<file path="src/rtl/debounce_pulse_if.sv">
// Button debouncer bundle: raw input toward the debouncer, clean level,
// edge pulses and busy flag back toward the consumer.
interface debounce_pulse_if;
  logic btn_in;
  logic btn_level;
  logic rise_pulse;
  logic fall_pulse;
  logic busy;

  modport master (
    output btn_in,
    input  btn_level,
    input  rise_pulse,
    input  fall_pulse,
    input  busy
  );

  modport slave (
    input  btn_in,
    output btn_level,
    output rise_pulse,
    output fall_pulse,
    output busy
  );
endinterface

</file>
<file path="src/rtl/debounce_pulse.sv">
// Debouncer: N-flop synchronizer followed by a 4-state qualification FSM
// that accepts a level change only after STABLE_CYCLES identical samples.
module debounce_pulse #(
  parameter int SYNC_STAGES   = 2,
  parameter int STABLE_CYCLES = 50000,
  parameter int CNT_WIDTH     = 16
) (
  input  logic             clk,
  input  logic             reset,
  debounce_pulse_if.slave  bif
);

  localparam longint unsigned CNT_SPAN = 64'd1 << CNT_WIDTH;
  localparam longint unsigned STABLE_L = 64'(STABLE_CYCLES);

  if (SYNC_STAGES < 2) begin : g_chk_sync
    $error("SYNC_STAGES must be >= 2");
  end
  if (STABLE_CYCLES < 2) begin : g_chk_stable
    $error("STABLE_CYCLES must be >= 2");
  end
  if (CNT_SPAN < STABLE_L) begin : g_chk_cnt
    $error("CNT_WIDTH too small for STABLE_CYCLES");
  end

  localparam logic [CNT_WIDTH-1:0] CNT_LAST =
    CNT_WIDTH'(STABLE_CYCLES - 1);

  typedef enum logic [1:0] {
    IDLE_LOW  = 2'd0,
    WAIT_HIGH = 2'd1,
    IDLE_HIGH = 2'd2,
    WAIT_LOW  = 2'd3
  } state_t;

  logic [SYNC_STAGES-1:0] sync_q, sync_d;
  logic                   s;

  state_t                 state_q, state_d;
  logic [CNT_WIDTH-1:0]   cnt_q, cnt_d;
  logic                   level_q, level_d;
  logic                   rise_q, rise_d;
  logic                   fall_q, fall_d;
  logic                   busy_q, busy_d;

  always_comb begin
    sync_d = {sync_q[SYNC_STAGES-2:0], bif.btn_in};
  end

  assign s = sync_q[SYNC_STAGES-1];

  always_comb begin
    state_d = state_q;
    cnt_d   = cnt_q;
    level_d = level_q;
    rise_d  = 1'b0;
    fall_d  = 1'b0;
    case (state_q)
      IDLE_LOW: begin
        if (s) begin
          state_d = WAIT_HIGH;
          cnt_d   = CNT_WIDTH'(1);
        end else begin
          cnt_d   = '0;
        end
      end
      WAIT_HIGH: begin
        if (!s) begin
          state_d = IDLE_LOW;
          cnt_d   = '0;
        end else if (cnt_q == CNT_LAST) begin
          state_d = IDLE_HIGH;
          cnt_d   = '0;
          level_d = 1'b1;
          rise_d  = 1'b1;
        end else begin
          cnt_d   = cnt_q + CNT_WIDTH'(1);
        end
      end
      IDLE_HIGH: begin
        if (!s) begin
          state_d = WAIT_LOW;
          cnt_d   = CNT_WIDTH'(1);
        end else begin
          cnt_d   = '0;
        end
      end
      WAIT_LOW: begin
        if (s) begin
          state_d = IDLE_HIGH;
          cnt_d   = '0;
        end else if (cnt_q == CNT_LAST) begin
          state_d = IDLE_LOW;
          cnt_d   = '0;
          level_d = 1'b0;
          fall_d  = 1'b1;
        end else begin
          cnt_d   = cnt_q + CNT_WIDTH'(1);
        end
      end
      default: begin
        state_d = IDLE_LOW;
        cnt_d   = '0;
        level_d = 1'b0;
      end
    endcase
    // busy reflects where the FSM lands, so it lines up with state_q next cycle
    busy_d = (state_d == WAIT_HIGH) || (state_d == WAIT_LOW);
  end

  always_ff @(posedge clk) begin
    if (reset) begin
      sync_q  <= '0;
      state_q <= IDLE_LOW;
      cnt_q   <= '0;
      level_q <= 1'b0;
      rise_q  <= 1'b0;
      fall_q  <= 1'b0;
      busy_q  <= 1'b0;
    end else begin
      sync_q  <= sync_d;
      state_q <= state_d;
      cnt_q   <= cnt_d;
      level_q <= level_d;
      rise_q  <= rise_d;
      fall_q  <= fall_d;
      busy_q  <= busy_d;
    end
  end

  assign bif.btn_level  = level_q;
  assign bif.rise_pulse = rise_q;
  assign bif.fall_pulse = fall_q;
  assign bif.busy       = busy_q;

endmodule

</file>
<file path="src/flat_wrapper.sv">
// flat-port wrapper written by rule: the top's interface ports become plain ports
module debounce_pulse_flat 
#(
  parameter int SYNC_STAGES   = 2,
  parameter int STABLE_CYCLES = 50000,
  parameter int CNT_WIDTH     = 16
)
  (clk, reset, bif_btn_in, bif_btn_level, bif_rise_pulse, bif_fall_pulse, bif_busy);
  debounce_pulse_if bif_i ();
  input  logic clk;
  input  logic reset;
  input wire logic [$bits(bif_i.btn_in)-1:0] bif_btn_in;
  output wire logic [$bits(bif_i.btn_level)-1:0] bif_btn_level;
  output wire logic [$bits(bif_i.rise_pulse)-1:0] bif_rise_pulse;
  output wire logic [$bits(bif_i.fall_pulse)-1:0] bif_fall_pulse;
  output wire logic [$bits(bif_i.busy)-1:0] bif_busy;
  assign bif_i.btn_in = bif_btn_in;
  assign bif_btn_level = bif_i.btn_level;
  assign bif_rise_pulse = bif_i.rise_pulse;
  assign bif_fall_pulse = bif_i.fall_pulse;
  assign bif_busy = bif_i.busy;
  debounce_pulse #(.SYNC_STAGES(SYNC_STAGES), .STABLE_CYCLES(STABLE_CYCLES), .CNT_WIDTH(CNT_WIDTH)) u_core (.clk(clk), .reset(reset), .bif(bif_i));
endmodule
</file>
<file path="config.mk">
export PLATFORM = ihp-sg13g2
export DESIGN_NAME = debounce_pulse_flat
export DESIGN_NICKNAME = d
export VERILOG_FILES = /design/src/rtl/debounce_pulse_if.sv /design/src/rtl/debounce_pulse.sv /design/src/flat_wrapper.sv
export SDC_FILE = /design/constraint.sdc
export NUM_CORES = 1
export LEC_CHECK = 0
export ABC_AREA = 1
export BUFFER_PORTS_ARGS = -buffer_cell sg13g2_buf_2
export CAP_MARGIN = 20
export CORE_AREA = 24 24 87 90
export CTS_CLUSTER_SIZE = 7
export DETAILED_ROUTE_END_ITERATION = 8
export DIE_AREA = 0 0 111 114
export GPL_ROUTABILITY_DRIVEN = 0
export PLACE_DENSITY = 0.81
export SYNTH_ARGS = -nofsm -noshare
export SYNTH_HDL_FRONTEND = slang
export SYNTH_SLANG_ARGS = --single-unit
</file>
<file path="constraint.sdc">
create_clock -name clk -period 2.63 [get_ports clk]
set_clock_uncertainty 0.1 [all_clocks]
set_input_delay 0.263 -clock clk [delete_from_list [all_inputs] [get_ports clk]]
set_output_delay 0.263 -clock clk [all_outputs]
set_load 0.005 [all_outputs]
</file>
; Word level (Yosys, flattened, before mapping)
; Index checks and enable logic that the tools add are counted.
[classes]
addsub = 1
n_eq_ne = 10
muxes = 19
n_bitwise = 3
n_reduce_logical = 6
[ops]
columns = operator, count
row1 = 16-bit one-hot mux with 4 select lines, 1
row2 = 16-bit two-way mux, 3
row3 = 16-bit by 1-bit adder with 16-bit output (second input constant), 1
row4 = 16-bit equality test (second input constant), 1
row5 = 2-bit two-way mux, 6
row6 = 2-bit one-hot mux with 4 select lines, 1
row7 = 1-bit two-way mux, 7
row8 = 2-bit equality test (second input constant), 3
row9 = 2-bit by 1-bit != test with 1-bit output (second input constant), 3
row10 = 3-bit OR reduction, 2
row11 = 5-bit AND reduction, 1
row12 = 2-bit by 1-bit equality test with 1-bit output (second input constant), 2
row13 = 1-bit inverter, 3
row14 = 2-bit zero test, 1
row15 = 2-bit != test (second input constant), 1
row16 = 1-bit one-hot mux with 2 select lines, 1
row17 = 2-bit nonzero test, 1
row18 = 1-bit logical OR, 1
[word_totals]
regBits = 24
inputBits = 3
out_inout_bits = 4
word_cells = 46

; Logic depth before layout (Yosys ltp)
; Gate-level depths: netlist of the first run.
[depth]
depth_word = 6
depth_mapped = 11
mapped_depth_nobuf = 11

; Least setup slack after synthesis of the first run
; OpenSTA, ideal clock, no wires.
[synth_path]
path_kind = reg2reg
start = reg u_core.cnt_q[0]
end = reg u_core.cnt_q[15]
setup_ps = 119
arrival_time_ps = 1205
t_required_ps = 2411
path_slack_ps = 1207
path_stages_with_launch = 10
path_buffers = 0
period_less_slack_ps = 1423
cell_sequence = dfrbpq_1 nand2_2 nor3_2 nand4_1 nor3_2 nand4_1 nor3_2 nand2_2 nand2b_2 nor2b_2
[synth_between]
elab_chain_cells = 4
word_cells_on_any_way = 6
cone_classes = add/sub (1) / eq/ne (1) / mux (4)
[synth_rtl]
columns = element, line_no
row1 = "start, declared", debounce_pulse.sv:40  ; logic [CNT_WIDTH-1:0] cnt_q, cnt_d;
row2 = "start signal, assigned", debounce_pulse.sv:123  ; cnt_q <= cnt_d;
row3 = 16-bit by 1-bit adder with 16-bit output or 16-bit equality test (tied branches), n/a
row4 = 16-bit two-way mux (*), "debounce_pulse.sv:71, debounce_pulse.sv:92"
row5 = 16-bit two-way mux (on tied branches), "debounce_pulse.sv:89, debounce_pulse.sv:68"
row6 = 16-bit one-hot mux with 4 select lines (*), debounce_pulse.sv:58  ; case (state_q)
; Every way passes the cells marked *; elsewhere a longest branch is shown, timed or not.
; A chain may end at the register's enable or synchronous reset.

; Worst setup path in the final report of the first run
; Ends and elaborated chain as after synthesis.

==> results_dict.tcl, run 1 <==
set metrics [dict create \
    cts.clk_slew.worst_paths_ps 60 \
    required_ps 2620 \
    p_per_area_nw_per_um2 268.9 \
    crit_family "simple AND/OR/NAND/NOR gates" \
    synth_comb_area_leader "simple AND/OR/NAND/NOR gates" \
    design.die.area_um2 12650 \
    r2r_cells 9 \
    start_kind "register" \
    grt_max_degree 7 \
    r2r_slack_ps 920 \
    final_cell_mix "inv_1 (23), dfrbpq_1 (23), tiehi (23)" \
    ios 7 \
    grt_usage_pct 3.533 \
    synthSimpleGateAreaFrac_pct 29.36 \
    insertion_delay_ps 200 \
    power_leakage_nw 107.4 \
    dpl_cell_area_um2 2137 \
    critical_path_cell_count 9 \
    crit_start "u_core.cnt_q[0]" \
    synth_top_cell_by_area "dfrbpq_1" \
    drv_slew 0 \
    initial_core_util_pct 50.38 \
    critPathMaxStageDelay_ps 240 \
    finalCritPeriodShare_pct 65.12 \
    core_area_um2 3803 \
    worstReg2RegEnd "u_core.cnt_q[15]" \
    drv_fanout 0 \
    clock_path_buffers 2 \
    finalNetCount 157 \
    setup_viol 0 \
    seq_area_frac_synth_pct 58.81 \
    antenna_found_initial 0 \
    synth_ff_type "dfrbpq_1" \
    critPathKind "register to register" \
    synth_cell_types 19 \
    cp_num_buf_inv 0 \
    avgSynthCellArea_um2 16.24 \
    grt_pass1_wl_mm 4.694 \
    max_freq_mhz 583.9 \
    vias 793 \
    io_buffer_count 6 \
    post_cts_resized 0 \
    hold_path.class "input port to register" \
    place_hpwl_mm 2.271 \
    wl_per_cell_um 18.24 \
    drv_cap 0 \
    die_w_um 111 \
    rsz0062_at_grt "false" \
    core.rowCount 16 \
    slew_headroom_pct 90.84 \
    vdd_drop_max_uv 1533 \
    taps 0 \
    synth_mux_area_share_pct 0 \
    tritoncts "done" \
    ys_seq_elements 23 \
    final_antenna_net_count 0 \
    die_h_um 114 \
    hold_viol 0 \
    path_common_cell "nor3_2" \
    syn_inst 118 \
    totalWireLength_mm 2.790 \
    drt-initial-drc-count 55 \
    synth-xor-area-share_pct 0.7576 \
    crit_slowest_cell "nand4_1" \
    clkSinkCount 23 \
    finalSetupTns_ps 0 \
    cts_setup_buffers 0 \
    hold_buffers 0 \
    synth_top_area_share_pct 58.81 \
    drc_errors 0 \
    netlist_area_um2 1916 \
    outcome "finished, final reports clean" \
    path_cells "nand2_2 > nor3_2 > nand4_1 > nor3_2 > nand4_1 > nor3_2 > nand2_2 > nand2b_2 > nor2b_2" \
    antenna_cells 0 \
    cp_max_fo 5 \
    grt_overflow 0 \
    first_global_vias 804 \
    numCtsBuffers 5 \
    fin_crit_ps 1713 \
    cts_root_buffer "buf_2" \
    worstReg2RegStart "u_core.cnt_q[0]" \
    area_delta_synth_final_pct 14.20 \
    avgViaCountPerCell 5.183 \
    dr.pass1.iters 4 \
    synth-compound-area-share_pct 4.451 \
    worstMarginPinSlew_ps 229.7 \
    ys_warn_count 1 \
    synthTopCellsByArea "dfrbpq_1 (59%), nor2_1 (7.2%), nor3_1 (7.1%), inv_1 (6.3%), a21oi_1 (2.8%)" \
    endpoint_kind "register" \
    endpoint "u_core.cnt_q[15]" \
    design_area_um2 2188 \
    drive_gt1_share_pct 11.76 \
    cp.arrival_ps 1700 \
    h-tree-depth 2 \
]
cell families (layout without fill, tap and decap cells):
logic type	after synthesis	after routing
buffers and inverters	22	35
xor gates and xnor gates	1	1
other	1	23
DFF	23	23
AOI/OAI and AO/OA	9	9
and+or+nand+nor	62	62
layout make-up:
type | instances | area (um^2)
Clock buffer | 5 | 45.36
Clock inverter | 1 | 5.443
Fill cell | 206 | 1615
Inverter | 22 | 119.8
Multi-Input combinational cell | 72 | 662.3
Sequential cell | 23 | 1127
Tie cell | 23 | 166.9
Timing Repair Buffer | 7 | 61.69
power by group:
group | switching, mW | total [mW] | internal (mW)
Clock | 0.0686 | 0.108 | 0.0391
Sequential | 0.000790 | 0.472 | 0.471
Combinational | 0.00613 | 0.00845 | 0.00232
through the flow:
stage	util (%)	power, mW	hold slack, ps	std cells	setup WS (ps)
after global placement	56.20	0.4885	149.5	147	1117
after detailed placement	56.20	0.4888	151.5	147	969.3
final	57.54	0.5884	95.02	153	917.4
after CTS	57.54	0.5914	91.91	153	950.9
after global routing	57.54	0.6055	82.65	153	727.2
after floorplan	-	0.4864	143.2	140	1207
worst min path at each step:
stage / from / slack, ps / end / cells past startpoint
2_1_floorplan: u_core.sync_q[0] / 140 / u_core.sync_q[1] / 1
3_3_place_gp: u_core.sync_q[0] / 150 / u_core.sync_q[1] / 1
3_5_place_dp: u_core.sync_q[0] / 150 / u_core.sync_q[1] / 1
4_1_cts: reset / 90 / u_core.sync_q[1] / 2
5_1_grt: reset / 80 / u_core.sync_q[1] / 2
6_report: reset / 100 / u_core.sync_q[1] / 2
flip-flops by register name (all words and copies together) (netlist names):
name	cells
u_core.bif.rise_pulse	1
u_core.bif.fall_pulse	1
u_core.cnt_q	16
u_core.bif.btn_level	1
u_core.bif.busy	1
u_core.state_q	1
u_core.sync_q	2
routing by layer:
metal	track usage, %	part of all wire (%)	wire (um)	vias to the layer above
Metal1	-	-	-	445
Metal2	10.07	59	1650	322
Metal3	4.774	37	1019	26
Metal4	0.03857	4.3	120	0
Metal5	0	0	0	-
synthesized netlist by cell type, types with 2 or more instances:
cell type / instances
dfrbpq_1: 23
inv_1: 22
nor2_1: 19
nor3_1: 15
a21oi_1: 6
nand2_1: 6
nor2b_1: 5
nand4_1: 4
nand3_1: 3
nor3_2: 3
nand2_2: 2
nor4_1: 2
o21ai_1: 2
(Power assumes the default switching activity.)
==> run 2: changes to the inputs <==
--- a/config.mk
+++ b/config.mk
@@ -13,7 +13,7 @@
 export DETAILED_ROUTE_END_ITERATION = 8
 export DIE_AREA = 0 0 111 114
 export GPL_ROUTABILITY_DRIVEN = 0
-export PLACE_DENSITY = 0.81
+export PLACE_DENSITY = 0.84
 export SYNTH_ARGS = -nofsm -noshare
 export SYNTH_HDL_FRONTEND = slang
 export SYNTH_SLANG_ARGS = --single-unit
==> constraint.sdc (replaced) <==
create_clock -name clk -period 1.55 [get_ports clk]
set_clock_uncertainty 0.1 [all_clocks]
set_input_delay 0.155 -clock clk [delete_from_list [all_inputs] [get_ports clk]]
set_output_delay 0.155 -clock clk [all_outputs]
set_load 0.005 [all_outputs]
==> results_dict.tcl, run 2 (synthesis gave the netlist of run 1 again) <==
set metrics [dict create \
    reg_top3 "u_core.cnt_q x16, u_core.sync_q x2" \
    largest_reg_flops 16 \
    cts_root_buffer "buf_2" \
    hold_viol 0 \
    initial_core_util_pct 50.38 \
    finalSetupTns_ps 0 \
    place_hpwl_mm 2.147 \
    route.metal4.wl_um 98 \
    worst_hold_path.endpoint "u_core.sync_q[1]" \
    final_antenna_net_count 0 \
    die_w_um 111 \
    totalWireLength_mm 2.844 \
    max_freq_mhz 672.5 \
    drv_fanout 0 \
    core_area_um2 3803 \
    path_cells "nand2_2 > nor3_2 > nand4_1 > nor3_2 > nand4_1 > nor3_2 > nand2_2 > nand2b_2 > nor2b_2" \
    area_delta_synth_final_pct 18.37 \
    wl_per_cell_um 17.66 \
    vias 823 \
    grt_usage_pct 3.410 \
    finalNetCount 165 \
    r2r_slack_ps 60 \
    tritoncts "done" \
    slew_headroom_pct 91.04 \
    hold_path.class "register to register" \
    drive_gt1_share_pct 12.42 \
    cp.arrival_ps 1460 \
    numCtsBuffers 5 \
    avgViaCountPerCell 5.112 \
    path_common_cell "nor3_2" \
    start_kind "register" \
    r2r_cells 9 \
    grt_pass1_wl_mm 4.701 \
    ios 7 \
    outcome "finished, final reports clean" \
    drv_slew 0 \
    taps 0 \
    total_power_mw 1.006 \
    final_cell_mix "inv_1 (23), tiehi (23), dfrbpq_1 (21)" \
    p_per_area_nw_per_um2 443.5 \
    drt-initial-drc-count 63 \
    setup_viol 0 \
    drc_errors 0 \
    placed_cells 149 \
    fin_cells 161 \
    vdd_drop_max_uv 3650 \
    required_ps 1530 \
    worstReg2RegStart "u_core.cnt_q[0]" \
    largest_register "u_core.cnt_q" \
    power_leakage_nw 101.9 \
    critPathMaxStageDelay_ps 220 \
    clkSinkCount 23 \
    worstMarginPinSlew_ps 224.6 \
    crit_slowest_cell "nand4_1" \
    insertion_delay_ps 200 \
    cp_max_fo 4 \
    endpoint_kind "register" \
    design.die.area_um2 12650 \
    antenna_found_initial 0 \
    worstReg2RegEnd "u_core.cnt_q[15]" \
    min_from "u_core.sync_q[0]" \
    h-tree-depth 2 \
    clock_path_buffers 2 \
    rsz0062_at_grt "true" \
    cts.clk_slew.worst_paths_ps 80 \
    finalCritPeriodShare_pct 95.94 \
    grt_overflow 0 \
    antenna_cells 0 \
    die_h_um 114 \
    drv_cap 0 \
    min_path_cells 1 \
    io_buffer_count 6 \
    critPathKind "register to register" \
    grt_max_degree 7 \
    metal2_length_mm 1.752 \
    dr.pass1.iters 4 \
    fin_crit_ps 1487 \
    core.rowCount 16 \
    metal3_length_um 993 \
    first_global_vias 793 \
]
run 2: cell count changes in the layout (fill, tap and decap cells not counted), sizes merged:
cell / before / now
buf: 12 / 18
dlygate4sd3: 0 / 2
run 2: timing repair:
action                                  in CTS  in global routing
resized for setup                            0                  2
endpoints found under the setup margin       0                  5
hold buffers                                 1                  1
endpoints found under the hold margin        2                  1
setup buffers                                0                  4
run 2: final cells by class:
cell class | instances | area [um^2]
clock buffer | 5 | 45.36
clock inverter | 1 | 5.443
fill | 212 | 1535
inverter | 22 | 119.8
multi-input combinational | 72 | 662.3
sequential | 23 | 1130
tie | 23 | 166.9
timing repair buffer | 15 | 137.9
run 2: worst max-delay path, delay by kind of cell (launching register included):
| kind | cells | cell delay [ps] |
|---|---|---|
| simple gates | 9 | 1070 |
| flops | 1 | 210 |
run 2: how the worst max path moves through the flow:
stage | slack, ps | end | start | cells past startpoint
finish | 60 | u_core.cnt_q[15] | u_core.cnt_q[0] | 9
global route | -100 | u_core.cnt_q[15] | u_core.cnt_q[0] | 9
CTS | 20 | u_core.cnt_q[15] | u_core.cnt_q[0] | 9
detailed placement | 60 | u_core.cnt_q[15] | u_core.cnt_q[0] | 9
global placement | 170 | u_core.cnt_q[15] | u_core.cnt_q[0] | 9
floorplan | 130 | u_core.cnt_q[15] | u_core.cnt_q[0] | 9
run 2: per-stage QoR:
stage	worst slack [ps]	hold slack [ps]	util, %	cell area (um^2)
after floorplan	126.6	107.8	-	2076
after global placement	165.5	148.0	56.58	2152
after detailed placement	58.38	154.2	56.58	2152
after CTS	22.98	0.8784	58.35	2219
after global routing	-95.10	180.7	59.64	2268
final	62.95	170.3	59.64	2268
run 2: layer usage:
| layer | global-route usage, % | part of all wire (%) |
|---|---|---|
| Metal2 | 10.10 | 62 |
| Metal3 | 4.348 | 35 |
| Metal4 | 0 | 3.4 |
| Metal5 | 0 | 0 |
run 2: power by group:
group	total, mW	internal, mW	switching [mW]
logic	0.0178	0.00681	0.0110
clock network	0.188	0.0666	0.121
registers	0.800	0.799	0.00117
